**src/rtl/logic_gate_pkg.sv**
```systemverilog
// Shared definitions for the gate blocks: the op select type and its encodings.
package logic_gate_pkg;

    typedef logic [2:0] op_t;

    localparam op_t OP_AND  = 3'b000;
    localparam op_t OP_OR   = 3'b001;
    localparam op_t OP_XOR  = 3'b010;
    localparam op_t OP_XNOR = 3'b011;
    localparam op_t OP_NAND = 3'b100;
    localparam op_t OP_NOR  = 3'b101;
    localparam op_t OP_NOTA = 3'b110;
    localparam op_t OP_BUF  = 3'b111;

endpackage

```
**src/rtl/logic_gate_core.sv**
```systemverilog
// Combinational bitwise gate: Y = f(Op, A, B) across all WIDTH bits.
module logic_gate_core
    import logic_gate_pkg::*;
#(
    parameter int WIDTH = 8
) (
    input  op_t              Op,
    input  logic [WIDTH-1:0] A,
    input  logic [WIDTH-1:0] B,
    output logic [WIDTH-1:0] Y
);

    // Select one of the eight bitwise functions; the last two ignore B.
    always_comb begin
        Y = '0;
        unique case (Op)
            OP_AND:  Y = A & B;
            OP_OR:   Y = A | B;
            OP_XOR:  Y = A ^ B;
            OP_XNOR: Y = ~(A ^ B);
            OP_NAND: Y = ~(A & B);
            OP_NOR:  Y = ~(A | B);
            OP_NOTA: Y = ~A;
            OP_BUF:  Y = A;
        endcase
    end

endmodule

```
**src/rtl/logic_gate_unit.sv**
```systemverilog
// Registered gate element with valid/ready handshake and a saturating
// count of accepted operand pairs that were equal.
module logic_gate_unit
    import logic_gate_pkg::*;
#(
    parameter int WIDTH = 8,
    parameter int CNT_W = 8
) (
    input  logic             Clk,
    input  logic             Rst,
    input  logic [WIDTH-1:0] A,
    input  logic [WIDTH-1:0] B,
    input  op_t              Op,
    input  logic             InValid,
    output logic             InReady,
    output logic [WIDTH-1:0] Out,
    output logic             Eq,
    output logic             OutValid,
    input  logic             OutReady,
    input  logic             ClrCount,
    output logic [CNT_W-1:0] MatchCount
);

    logic [WIDTH-1:0] gate_y;
    logic [WIDTH-1:0] out_q, out_d;
    logic             eq_q, eq_d;
    logic             out_valid_q, out_valid_d;
    logic [CNT_W-1:0] cnt_q, cnt_d;
    logic             accept, consume, match;

    logic_gate_core #(.WIDTH(WIDTH)) u_core (
        .Op (Op),
        .A  (A),
        .B  (B),
        .Y  (gate_y)
    );

    // Skid-free single register: ready whenever the slot is empty or draining.
    assign InReady = !out_valid_q || OutReady;
    assign accept  = InValid && InReady;
    assign consume = out_valid_q && OutReady;
    assign match   = (A == B);

    // Next-state for result register, valid flag and match counter.
    always_comb begin
        out_d       = out_q;
        eq_d        = eq_q;
        out_valid_d = out_valid_q;
        cnt_d       = cnt_q;
        if (accept) begin
            out_d       = gate_y;
            eq_d        = match;
            out_valid_d = 1'b1;
        end else if (consume) begin
            out_valid_d = 1'b0;
        end
        // Clear wins over a matching accept in the same cycle.
        if (ClrCount) begin
            cnt_d = '0;
        end else if (accept && match && (cnt_q != {CNT_W{1'b1}})) begin
            cnt_d = cnt_q + 1'b1;
        end
    end

    // State registers; reset discards any held result.
    always_ff @(posedge Clk) begin
        if (Rst) begin
            out_q       <= '0;
            eq_q        <= 1'b0;
            out_valid_q <= 1'b0;
            cnt_q       <= '0;
        end else begin
            out_q       <= out_d;
            eq_q        <= eq_d;
            out_valid_q <= out_valid_d;
            cnt_q       <= cnt_d;
        end
    end

    assign Out        = out_q;
    assign Eq         = eq_q;
    assign OutValid   = out_valid_q;
    assign MatchCount = cnt_q;

endmodule
```
**config.mk**
```make
export PLATFORM = asap7
export DESIGN_NAME = logic_gate_unit
export DESIGN_NICKNAME = d
export VERILOG_FILES = /design/src/rtl/logic_gate_pkg.sv /design/src/rtl/logic_gate_core.sv /design/src/rtl/logic_gate_unit.sv
export SDC_FILE = /design/constraint.sdc
export NUM_CORES = 1
export LEC_CHECK = 0
export BUFFER_PORTS_ARGS = -buffer_cell BUFx2_ASAP7_75t_R
export CORE_MARGIN = 2.5
export CORE_UTILIZATION = 40
export CORNER = WC
export DETAILED_ROUTE_END_ITERATION = 10
export PLACE_DENSITY = 0.66
export SETUP_SLACK_MARGIN = 5.0
export SLEW_MARGIN = 20
export SYNTH_ARGS = -nofsm -noshare
export SYNTH_HDL_FRONTEND = slang
export SYNTH_SLANG_ARGS = --single-unit
```
**constraint.sdc**
```tcl
# times in ps, capacitances in fF
create_clock -name Clk -period 670 [get_ports Clk]
set_clock_uncertainty 20 [all_clocks]
set_input_delay 167.5 -clock Clk [delete_from_list [all_inputs] [get_ports Clk]]
set_output_delay 167.5 -clock Clk [all_outputs]
set_load 3 [all_outputs]
```
==> results of run 1 <==
## stage by stage
step / worst slack (ps) / instance area, µm²
3_5_place_dp: 89.38 / 27.80
4_1_cts: 168.6 / 28.14
6_report: 163.8 / 28.14
3_3_place_gp: 95.12 / 27.80
2_1_floorplan: 145.5 / 25.79
5_1_grt: 155.8 / 28.14
## cell type report
type | instances | area (µm²)
Timing Repair Buffer | 44 | 3.208
Sequential cell | 18 | 5.249
Inverter | 39 | 1.735
Multi-Input combinational cell | 141 | 15.98
Tap cell | 56 | 1.633
Fill cell | 338 | 31.87
Clock buffer | 4 | 0.3353
## per-layer routing
layer	part of all wire [%]	wire, µm
M7	0	0
M2	40	214
M3	44	235
M5	6.3	34
M4	9.9	53
M6	0	0
## flip-flops by register name, summed over array words and instances, names as in the netlist
name,flops
Eq,1
MatchCount,8
Out,8
OutValid,1
## cell usage after synthesis (3+ instances only)
master	instances	area, µm²
OA21x2_ASAP7_75t_R	7	0.7144
AND2x2_ASAP7_75t_R	3	0.2624
BUFx6f_ASAP7_75t_R	7	1.021
BUFx2_ASAP7_75t_R	10	0.7290
OR2x2_ASAP7_75t_R	3	0.2624
NAND2x1_ASAP7_75t_R	12	1.050
OR3x1_ASAP7_75t_R	10	0.8748
AOI21x1_ASAP7_75t_R	9	1.050
NOR2x1_ASAP7_75t_R	13	1.137
XOR2x2_ASAP7_75t_R	3	0.4811
OAI21x1_ASAP7_75t_R	14	1.633
XNOR2x2_ASAP7_75t_R	7	1.123
BUFx3_ASAP7_75t_R	8	0.6998
DFFHQNx1_ASAP7_75t_R	18	5.249
OR4x1_ASAP7_75t_R	5	0.5103
INVx1_ASAP7_75t_R	38	1.662
AO21x1_ASAP7_75t_R	12	1.050
AO221x1_ASAP7_75t_R	21	3.062
OA211x2_ASAP7_75t_R	11	1.283
## cell families (layout without fill, tap and decap cells)
kind of cell | after synthesis | in the layout | share of synthesized area, %
and+or+nand+nor | 50 | 50 | 17.41
DFF | 18 | 18 | 20.35
xor gates and xnor gates | 11 | 11 | 6.897
buffers and inverters | 66 | 87 | 17.69
AOI/OAI and AO/OA | 80 | 80 | 37.65
## placed cells by master, fill, tap and decap left out, drive strengths merged
master | Yosys | routed
INV | 39 | 39
AO32 | 1 | 1
NOR2 | 13 | 13
AND3 | 3 | 3
AO21 | 12 | 12
BUF | 27 | 48
AO22 | 1 | 1
OAI21 | 14 | 14
NAND2 | 12 | 12
AND4 | 1 | 1
OR2 | 3 | 3
OR3 | 10 | 10
AOI211 | 1 | 1
AND2 | 3 | 3
AO221 | 21 | 21
OR4 | 5 | 5
OA21 | 7 | 7
DFFHQN | 18 | 18
XOR2 | 4 | 4
XNOR2 | 7 | 7
OA211 | 11 | 11
AOI221 | 1 | 1
OAI22 | 2 | 2
AOI21 | 9 | 9
## how the worst min path moves through the flow
stage	startpoint	endpoint	slack (ps)	cells after the start
after floorplan	Out[6]	Out[6]	66	1
after global placement	Out[6]	Out[6]	71	1
after detailed placement	MatchCount[7]	MatchCount[7]	70	1
after CTS	MatchCount[7]	MatchCount[7]	71	1
after global routing	MatchCount[7]	MatchCount[7]	76	1
final	MatchCount[7]	MatchCount[7]	70	1
## worst reg2reg max path, stage by stage, from the launching register on
cell                  delay (ps)
DFFHQNx1_ASAP7_75t_R         126
OR4x1_ASAP7_75t_R             91
NOR2x1_ASAP7_75t_R            34
OR2x2_ASAP7_75t_R             35
OR3x1_ASAP7_75t_R             60
OR3x1_ASAP7_75t_R             44
AND3x2_ASAP7_75t_R            40
## power groups by stage
stage / clock network (mW) / registers, mW / logic, mW
after floorplan: 0 / 0.0278 / 0.0193
after global placement: 0 / 0.0279 / 0.0226
after detailed placement: 0 / 0.0279 / 0.0227
after CTS: 0.0147 / 0.0269 / 0.0227
after global routing: 0.0154 / 0.0270 / 0.0238
final: 0.0143 / 0.0269 / 0.0225
==> results.txt, run 1 <==
- Fraction of layout instances using a drive strength above 1: 34.55%
- Sequential cells burn 42.2% of the power.
- For the pin with the worst max-slew slack, the measured transition is 167.5 ps.
* Mean post-synth cell area: 0.1146 µm²
* Boundary pin count: 43
* Port bufs: 42
* Pwr/cell area: 2262 mW/mm²
* Total congestion overflow: 0
- STA classifies the critical path startpoint as an input pin.
- Prevailing post-synth register cell: DFFHQNx1_ASAP7_75t_R
* TritonCTS clock tree: done
- Clock insertion delay at the later pin of the skew report: 69 ps
- After clock tree synthesis, the setup repair step added 0 buffers.
- The first detailed-routing pass ran for 4 iterations.
- Count of final max-slew check failures: 0
- Summed over all nets, the switching power comes to 0.02077 mW.
* Die extent in x: 13.03 µm
* Beginning of the worst register-to-register path: MatchCount[0]
- Status: finished clean
- Wire length of the first global-routing pass: 842 µm
- Cell Rows: 28
- Global routing consumed, over all layers together, 3.807% of the routing resources.
- CP max-delay cell: INVx1_ASAP7_75t_R
- Via count: 1,984
- Including well taps, the total number of placed cells is 298.
- Counting buffers and inverters, the worst setup path is 7 cells deep.
* Vertical extent of the die: 13.03 µm
- The tool flagged a number of max-cap violations equal to 0.
- The number of different library cells used by synthesis comes to 31.
- Cells after Synth: 225
- Max Clk Rate: 1.975 GHz
- Crit path max-delay family: compound AO/OA/AOI/OAI gates
- Cell Area, Synth: 25.79 µm²
- Syn Nets: 249
* Post-route fraction of the period consumed by the critical path: 75.56%
* Core area: 60.01 µm²
* Critical path data arrival time: 534 ps
- Post-layout min period: 506.2 ps
- Initial core utilization: 42.98%
* Setup slack of the worst register-to-register path: 203 ps
* Pwr Total: 0.06366 mW
- Number of buffer and inverter stages on the critical path: 3
- After detailed routing, the average wire length per cell comes to 1.778 µm.
- In this run the most used layer during global routing was M2.
- Area of the die: 169.8 µm²
- In the global route stage, M3 resource usage came out at 7.121%.
* Int Power: 0.04259 mW
- The number of global-route vias before repair was 1,786.
- Clock Path Buffers: 2
- Pin count of the biggest net entering global routing: 24
* Hold Slack: 70.45 ps
- Utilization after layout: 46.89%
* Kind of end point of the critical path: register
- In this run, the number of DRC markers left after iteration 0 of detailed routing was 58.
- The clock drives 18 sinks.
* Worst slew margin: 47.64%
* P_leak: 294.7 nW
- For this run, the number of Yosys warnings is 1.
- Nets: 271
- Adding up every negative setup slack in the final design gives 0 ps.
* DP Wirelength: 418.5 µm
- After synthesis the netlist holds a flip-flop and latch count of 18.
- Worst VDD drop: 0.6212 mV
- The critical path in this run is classified as in2reg.
- Area delta synth->final: 9.101%
* Setup repair after global routing missed its margin: no
- The share of the Yosys chip area taken by registers is 20.35%.
- Maximum net fanout on the critical path: 23
- Count of inserted antenna diode cells: 0
- Switching power as a share of total power: 32.63%
- The cell sitting at the root of the clock tree is a BUFx2_ASAP7_75t_R.
- In the global route stage, M4 resource usage came out at 1.454%.
* CTS H-tree lvls: 1
- Asr flop ratio synth: 0%
* Capturing point of the worst reg2reg path: MatchCount[5]
- Endpoints failing hold: 0
- Classification of the worst-slack hold path: reg2reg
- The detail route stage leaves a number of antenna-violating nets equal to 0.
* Vias per cell: 6.570
- For this run, the slowest stage of the critical path takes 83 ps.
- After clock tree synthesis, the flow added hold-fix buffers numbering 0.
- Depth of the worst register-to-register path: 6
* Combinational group share of total power: 35.4%
- In this run, the clock network consumes 22.4% of the power.
- The most critical setup path has its endpoint at Out[7].
- Non-filler cells in the finished layout: 302
- After detailed routing, the number of remaining DRC violations is 0.
* Number of instances resized during post-cts repair: 0
- For this run, global-route usage on M2 was measured as 8.073%.
- TritonCTS buffer count: 3
- Endpoint required time on the critical path: 698 ps
* Cell-by-cell listing of the critical path: BUFx2, INVx1, AO21x1, AO221x1, OA211x2, AO221x1, INVx1
- The most critical setup path has its startpoint at Op[0].
- Setup violations remaining at the end of the flow were counted as 0.
- The routed design has 537 µm of wire.
* Clock-pin slew of the registers on the worst-case setup and hold paths: 56 ps
- At the end of routability-driven placement, the weighted congestion stood at 0.5346.
Note: power is estimated with default switching activity, not from simulation.
==> run 2, diff against run 1 <==
clock period = 525 ps   (was 670 ps; I/O delays follow)
==> run 2 against run 1 <==
Flip-flop and latch count unchanged. Final cell count up 3.6%. Sequential power rose by 28%. Register-to-register slack got worse by 130 ps. Largest power group unchanged. Wire length increased by 3.0%. Via count grew 0.25%.
==> results.txt, run 2 (same netlist as run 1, synthesis figures left out) <==
* Pin count of the biggest net entering global routing: 14 (-42%)
- The post-cts sizing count came to 0 (unchanged).
* Final Wtd Congestion: 0.5211 (-2.5%)
* Port bufs: 42 (unchanged)
* Clock-pin slew of the registers on the worst-case setup and hold paths: 52 ps (-4 ps)
- GRT Overall Usage: 4.033% (+0.23 points)
- Wire length of the first global-routing pass: 885 µm (+5.1%)
* Total number of clock tree sinks: 18 (unchanged)
- The data arrival time of the worst path is 486 ps (-49 ps).
- Status: finished clean
- Via count: 1,989 (+0.25%)
* Die extent in x: 13.03 µm (unchanged)
* Worst slew margin: 66.39% (+19 points)
- The global route total overflow was 0 (unchanged).
- Int Power: 0.05536 mW (+30%)
- The count of pins over their slew limit was 0 (unchanged).
- The H-tree level count is 1 (unchanged).
* Hold_sp: ClrCount
- The HPWL after detailed placement is 444.1 µm (+6.1%).
* Core area: 60.01 µm² (unchanged)
- The area growth from synthesis to layout is 13.11%.
- The most critical setup path has its startpoint at MatchCount[1].
* Flop pwr share: 41.7% (-0.5 points)
- The top fanout value on the critical path is 8 (-65%).
* Final design area excluding fillers: 29.17 µm² (+3.7%)
- The routed via count divided by cell count was 6.355 (-3.3%).
- The number of nets with antenna violations after detailed routing came to 0 (unchanged).
- Post-layout min period: 456.5 ps
* Clock Path Buffers: 2 (unchanged)
- Pwr/cell area: 2818 mW/mm² (+25%)
* Endpoint required time on the critical path: 554 ps (-144 ps)
- Clock insertion delay at the later pin of the skew report: 68 ps (about the same)
- The part of the total power dissipated in the clock network came to 21.8% (-0.6 points).
- Number of iterations in the first detailed-routing pass: 4 (unchanged)
- The wire length on M4 came to 63 µm (+19%).
- The routed length on M2 is 201 µm (-6.1%).
- Max Clk Rate: 2.190 GHz
- The library cell used most frequently in the layout, excluding fill and tap cells, is BUFx2_ASAP7_75t_R.
- Post-route fraction of the period consumed by the critical path: 86.96%
- Boundary pin count: 43 (unchanged)
* P_leak: 311.7 nW (+5.8%)
- The post-CTS setup buffer count was 0 (unchanged).
- Setup repair after global routing missed its margin: no
- The layout net count is 282 (+4.1%).
- CTS Root Cell: BUFx2_ASAP7_75t_R
- Fraction of layout instances using a drive strength above 1: 37.35% (+2.8 points)
- The power dissipated by switching net loads was 0.02653 mW (+28%).
* Cell Area, Placed: 28.84 µm² (+3.7%)
- Type of origin of the critical path: register
- Commonest cells after routing, fill and taps aside: BUFx2_ASAP7_75t_R, INVx1_ASAP7_75t_R, AO221x1_ASAP7_75t_R
* Beginning of the worst register-to-register path: MatchCount[1]
- Final routed wire length divided by cell count: 1.767 µm (-0.64%)
- The effective utilization at floorplan came to 42.98% (unchanged).
- The critical path is of the reg2reg type.
* Number of global-route vias before repair: 1,871 (+4.8%)
- Combinational group share of total power: 36.5% (+1.1 points)
- The number of antenna repair diodes is 0 (unchanged).
* Worst VDD drop: 0.5732 mV (-7.7%)
- Kind of end point of the critical path: register
- The switching power as a share of total power was 32.27% (-0.35 points).
* Overall routed net length: 553 µm (+3.0%)
- The number of filler cells placed in the layout is 370 (+9.5%).
* Classification of the worst-slack hold path: in2reg
- Vertical extent of the die: 13.03 µm (unchanged)
- TritonCTS buffer count: 3 (unchanged)
- Cell Rows: 28 (unchanged)
- Highest routing layer actually used: M5
* Summed negative setup slack over all endpoints: 0 ps (unchanged)
- # DRC: 0 (unchanged)
- The count of maximum capacitance violations was 0 (unchanged).
* Drt first-iter violations: 74 (+28%)
- The count of final hold-check violations came to 0 (unchanged).
- TritonCTS built the clock tree.
* Number of failing setup endpoints in the final timing report: 0 (unchanged)
* Hold buffer count at CTS: 0 (unchanged)
- The detailed-routed wire length on M3 is 244 µm (+3.8%).
- Transition time of the tightest slew-check pin: 107.6 ps (-59.98 ps)
- Area of the die: 169.8 µm² (unchanged)
-- run 2: final timing paths --
| kind | end | slack (ps) | cells after the start |
|---|---|---|---|
| setup reg to reg | MatchCount[5] | 68 | 6 |
| hold reg to reg | Out[6] | 71 | 1 |
| hold / removal | MatchCount[7] | 52 | 2 |
| setup / recovery | MatchCount[5] | 68 | 6 |
-- run 2: critical path, stage by stage, from the launching register on --
cell	delay, ps
DFFHQNx1_ASAP7_75t_R	112
OR4x1_ASAP7_75t_R	88
NOR2x1_ASAP7_75t_R	34
OR2x2_ASAP7_75t_R	35
OR3x1_ASAP7_75t_R	62
OR3x1_ASAP7_75t_R	44
AND3x2_ASAP7_75t_R	40
-- run 2: per-layer routing --
layer | vias to the layer above | global-route usage [%]
M7 | - | 0
M6 | 0 | 0
M5 | 0 | 2.525
M4 | 22 | 1.883
M3 | 88 | 7.355
M2 | 1043 | 8.071
M1 | 836 | -
-- run 2: stage by stage --
step                cells  power (mW)  utilization [%]  hold slack, ps  setup slack, ps
finish                313     0.08221            48.62           51.56            68.47
CTS                   313     0.08289            48.62           49.39            70.28
floorplan             225     0.05999                -           65.96            36.76
global placement      309     0.06571            48.06           69.94            27.46
detailed placement    309     0.06595            48.06           71.00            24.22
global route          313     0.08559            48.62           49.00            52.08
-- run 2: power by group through the flow --
stage,registers [mW],clock network (mW),logic [mW]
floorplan,0.0355,0,0.0245
global placement,0.0357,0,0.0300
detailed placement,0.0356,0,0.0303
CTS,0.0343,0.0183,0.0303
global route,0.0344,0.0194,0.0318
finish,0.0343,0.0179,0.0300
-- run 2: area by class of cell --
| cell class | count | area (µm²) | area share (%) |
|---|---|---|---|
| Sequential cell | 18 | 5.249 | 17.99 |
| Inverter | 39 | 1.735 | 5.947 |
| Timing Repair Buffer | 55 | 4.243 | 14.54 |
| Tap cell | 56 | 1.633 | 5.597 |
| Multi-Input combinational cell | 141 | 15.98 | 54.77 |
| Clock buffer | 4 | 0.3353 | 1.149 |
==> run 3, diff against run 2 <==
CORE_UTILIZATION = 36   (was 40)
PLACE_DENSITY = 0.61   (was 0.66)
SKIP_CTS_REPAIR_TIMING = 1   (was unset)
SYNTH_HIERARCHICAL = 1   (was unset)
SYNTH_MINIMUM_KEEP_SIZE = 0   (was unset)
==> run 3 against run 2 <==
Combinational power rose by 13%. Synthesized cell count is 4.4% higher. Power shrank 0.64%. Final area increased by 3.9%. Final cell count grew 4.8%. Sequential power is 1% lower. Die area grew 8.3%. Clock power is 22% lower. Worst setup slack better by 24 ps. Critical endpoint is now MatchCount[3]. Wire length grew 2.2%. Fmax grew 5.5%. Synthesized area rose by 2.3%. Highest routed layer unchanged.
==> results.txt, run 3 <==
- STA classifies the critical path startpoint as an input pin.
- The clock sink count came to 18 (unchanged).
- Switching power total: 0.02527 mW (-4.8%)
- Number of distinct library cells after synthesis: 29 (-6.5%)
* P_leak: 352.7 nW (+13%)
* Setup CP Type: in2reg
- Number of iterations in the first detailed-routing pass: 3 (-1)
* Synthesized-area fraction occupied by adder cells: 3.980% (+4.0 points)
* Clock-pin slew of the registers on the worst-case setup and hold paths: 46 ps (-7 ps)
- DP Wirelength: 463.7 µm (+4.4%)
- The total DRC errors in the routed layout is 0 (unchanged).
- The total track usage was 3.623% (-0.41 points).
- The number of global-route vias before repair is 1,858 (-0.69%).
* Basic-gate share of the synthesized area counting and, or, nand and nor cells: 29.74% (+12 points)
- Clock share of power: 17.0% (-4.8 points)
* Kind of end point of the critical path: register
- TritonCTS clock tree: done
- The wire length on M4 came to 63 µm (unchanged).
- Initial core utilization: 38.41% (-4.6 points)
- The number of antenna repair diodes was 0 (unchanged).
* Cells after Synth: 235 (+4.4%)
* Status: finished clean
* Overall routed net length: 565 µm (+2.2%)
* Cell Rows: 30 (+7.1%)
* TritonCTS buffer count: 3 (unchanged)
- The top fanout value on the critical path was 10 (+2).
- Core area: 68.67 µm² (+14%)
* Pwr/cell area: 2695 mW/mm² (-4.4%)
* Final Wtd Congestion: 0.5145 (-1.3%)
- The achievable frequency was 2.311 GHz (+5.5%).
- The xor/xnor cell area share of the yosys netlist is 9.729% (+2.8 points).
- The required arrival time at the worst endpoint was 550 ps (-5 ps).
- In the synthesized netlist, the cells that appear most often are INVx1_ASAP7_75t_R, AND3x1_ASAP7_75t_R, OA211x2_ASAP7_75t_R, DFFHQNx1_ASAP7_75t_R, OAI21x1_ASAP7_75t_R.
* Post-layout min period: 432.8 ps (-23.75 ps)
* Post-route M2 wirelength: 250 µm (+24%)
* Number of max-cap violations: 0 (unchanged)
- Count of final max-slew check failures: 0 (unchanged)
- Clock Path Buffers: 2 (unchanged)
* Transition time of the tightest slew-check pin: 128.7 ps (+21.10 ps)
- Prevailing post-synth register cell: DFFHQNx1_ASAP7_75t_R
- The path class of the tightest hold or removal check is in2reg.
- Most area-consuming cells after synthesis: DFFHQNx1_ASAP7_75t_R, AND3x1_ASAP7_75t_R, XOR2x2_ASAP7_75t_R
- Critical path data arrival time: 457 ps (-28 ps)
- Worst VDD drop: 0.5710 mV (-0.39%)
- Port bufs: 42 (unchanged)
- Syn Nets: 259 (+4.0%)
* Int Power: 0.05606 mW (+1.3%)
- The die area came to 183.8 µm² (+8.3%).
* Cell taking the most area after synthesis: DFFHQNx1_ASAP7_75t_R
- Number of inserted filler cells in the final layout: 385 (+4.1%)
- The post-synthesis sequential area ratio is 19.90% (-0.45 points).
- The die outline height is 13.56 µm (+4.1%).
- Drt first-iter violations: 57 (-23%)
- The global route total overflow is 0 (unchanged).
- Vias per cell: 6.375 (+0.32%)
- By instance count, the leading cell after synthesis is INVx1_ASAP7_75t_R.
- Post-route fraction of the period consumed by the critical path: 82.43% (-4.5 points)
- Setup repair after global routing left no endpoint under its margin.
- The layout net count is 294 (+4.3%).
* Top cell type's share of synthesized area: 19.90% (-0.45 points)
- The H-tree level count came to 1 (unchanged).
- # placed instances: 325 (+5.2%)
- Non-filler cells in the finished layout: 328 (+4.8%)
- Endpoints failing hold: 0 (unchanged)
- The sequential cell fraction of total power was 41.5% (-0.2 points).
- The clock latency on the worst-skew pair was 66 ps (-3 ps).
- Final routed wire length divided by cell count: 1.723 µm (-2.5%)
- CTS Root Cell: BUFx2_ASAP7_75t_R
- Switching power as a share of total power: 30.94% (-1.3 points)
- The share of the synthesized area in compound gates (AO/OA/AOI/OAI) was 21.01% (-17 points).
- Fraction of layout instances using a drive strength above 1: 46.64% (+9.3 points)
- Die extent in x: 13.56 µm (+4.1%)
- The mean cell area of the mapped netlist is 0.1122 µm² (-2.1%).
* Via count: 2,091 (+5.1%)
- Pin count of the biggest net entering global routing: 17 (+3)
- Combinational group share of total power: 41.5% (+5.0 points)
- The detailed router used layers up to and including M5.
- In the layout the commonest cells are BUFx2_ASAP7_75t_R, INVx1_ASAP7_75t_R, AND3x1_ASAP7_75t_R.
- Worst slew margin: 59.80% (-6.6 points)
* Asr flop ratio synth: 0% (unchanged)
- Most common cell after layout, fill and taps aside: BUFx2_ASAP7_75t_R
- Boundary pin count: 43 (unchanged)
* Count of yosys warnings during synthesis: 33 (+32)
- Cell Area, Synth: 26.38 µm² (+2.3%)
* Area delta synth->final: 14.93%
- Flops & latches, synth: 18 (unchanged)
* Post-route antenna net violation count: 0 (unchanged)
- The sum of negative setup slack was 0 ps (unchanged).
- The detailed-routed wire length on M3 is 231 µm (-5.3%).
- Number of failing setup endpoints in the final timing report: 0 (unchanged)
* Combinational family with the most area after synthesis: simple AND/OR/NAND/NOR gates
* Wire length of the first global-routing pass: 885 µm (unchanged)
run 3: layer usage:
metal  GRT usage (%)  vias to the layer above
M1                 -                      882
M2             8.599                     1110
M3             6.159                       80
M4             1.903                       19
M5             1.070                        0
M6                 0                        0
M7                 0                        -
run 3: cells by family (layout without fill, tap and decap cells):
family,after synthesis,in the layout
compound gates,48,48
xor+xnor,16,16
buf+inv,64,97
flops,18,18
simple gates,81,81
fa+ha+maj,8,8
run 3: final cells by class:
type / count / area [µm²] / area share [%]
repair buffers: 54 / 4.316 / 14.24
multi-input cells: 153 / 17.00 / 56.08
inverters: 40 / 1.779 / 5.868
flip-flops and latches: 18 / 5.249 / 17.32
clock buffers: 3 / 0.2187 / 0.7215
well taps: 60 / 1.750 / 5.772
run 3: per-stage QoR:
step | total power [mW] | hold slack [ps] | util [%] | setup slack [ps] | instance area, µm²
floorplan | 0.06101 | 77.76 | - | 36.73 | 26.38
global placement | 0.06928 | 83.52 | 43.82 | 20.34 | 30.09
detailed placement | 0.06931 | 84.07 | 43.82 | 19.22 | 30.09
CTS | 0.08217 | 63.95 | 44.14 | 94.75 | 30.31
global route | 0.08450 | 62.08 | 44.14 | 89.28 | 30.31
finish | 0.08168 | 62.69 | 44.14 | 92.22 | 30.31
run 3: final timing paths:
path         slack [ps]             to  cells past startpoint           from
min reg2reg          84             Eq                      2             Eq
max                  92  MatchCount[3]                      6           A[1]
max reg2reg         107  MatchCount[4]                      5  MatchCount[1]
min                  63       OutValid                      2            Rst
run 3: worst max-delay path: stages:
cell	delay, ps
BUFx2_ASAP7_75t_R	36
XOR2x2_ASAP7_75t_R	46
OR4x1_ASAP7_75t_R	67
OR4x1_ASAP7_75t_R	104
OAI21x1_ASAP7_75t_R	28
OA211x2_ASAP7_75t_R	43
run 3: power by group through the flow:
stage / sequential [mW] / clock (mW) / combinational, mW
5_1_grt: 0.0339 / 0.0150 / 0.0356
3_5_place_dp: 0.0352 / 0 / 0.0341
4_1_cts: 0.0339 / 0.0141 / 0.0341
6_report: 0.0339 / 0.0139 / 0.0339
2_1_floorplan: 0.0352 / 0 / 0.0258
3_3_place_gp: 0.0352 / 0 / 0.0340
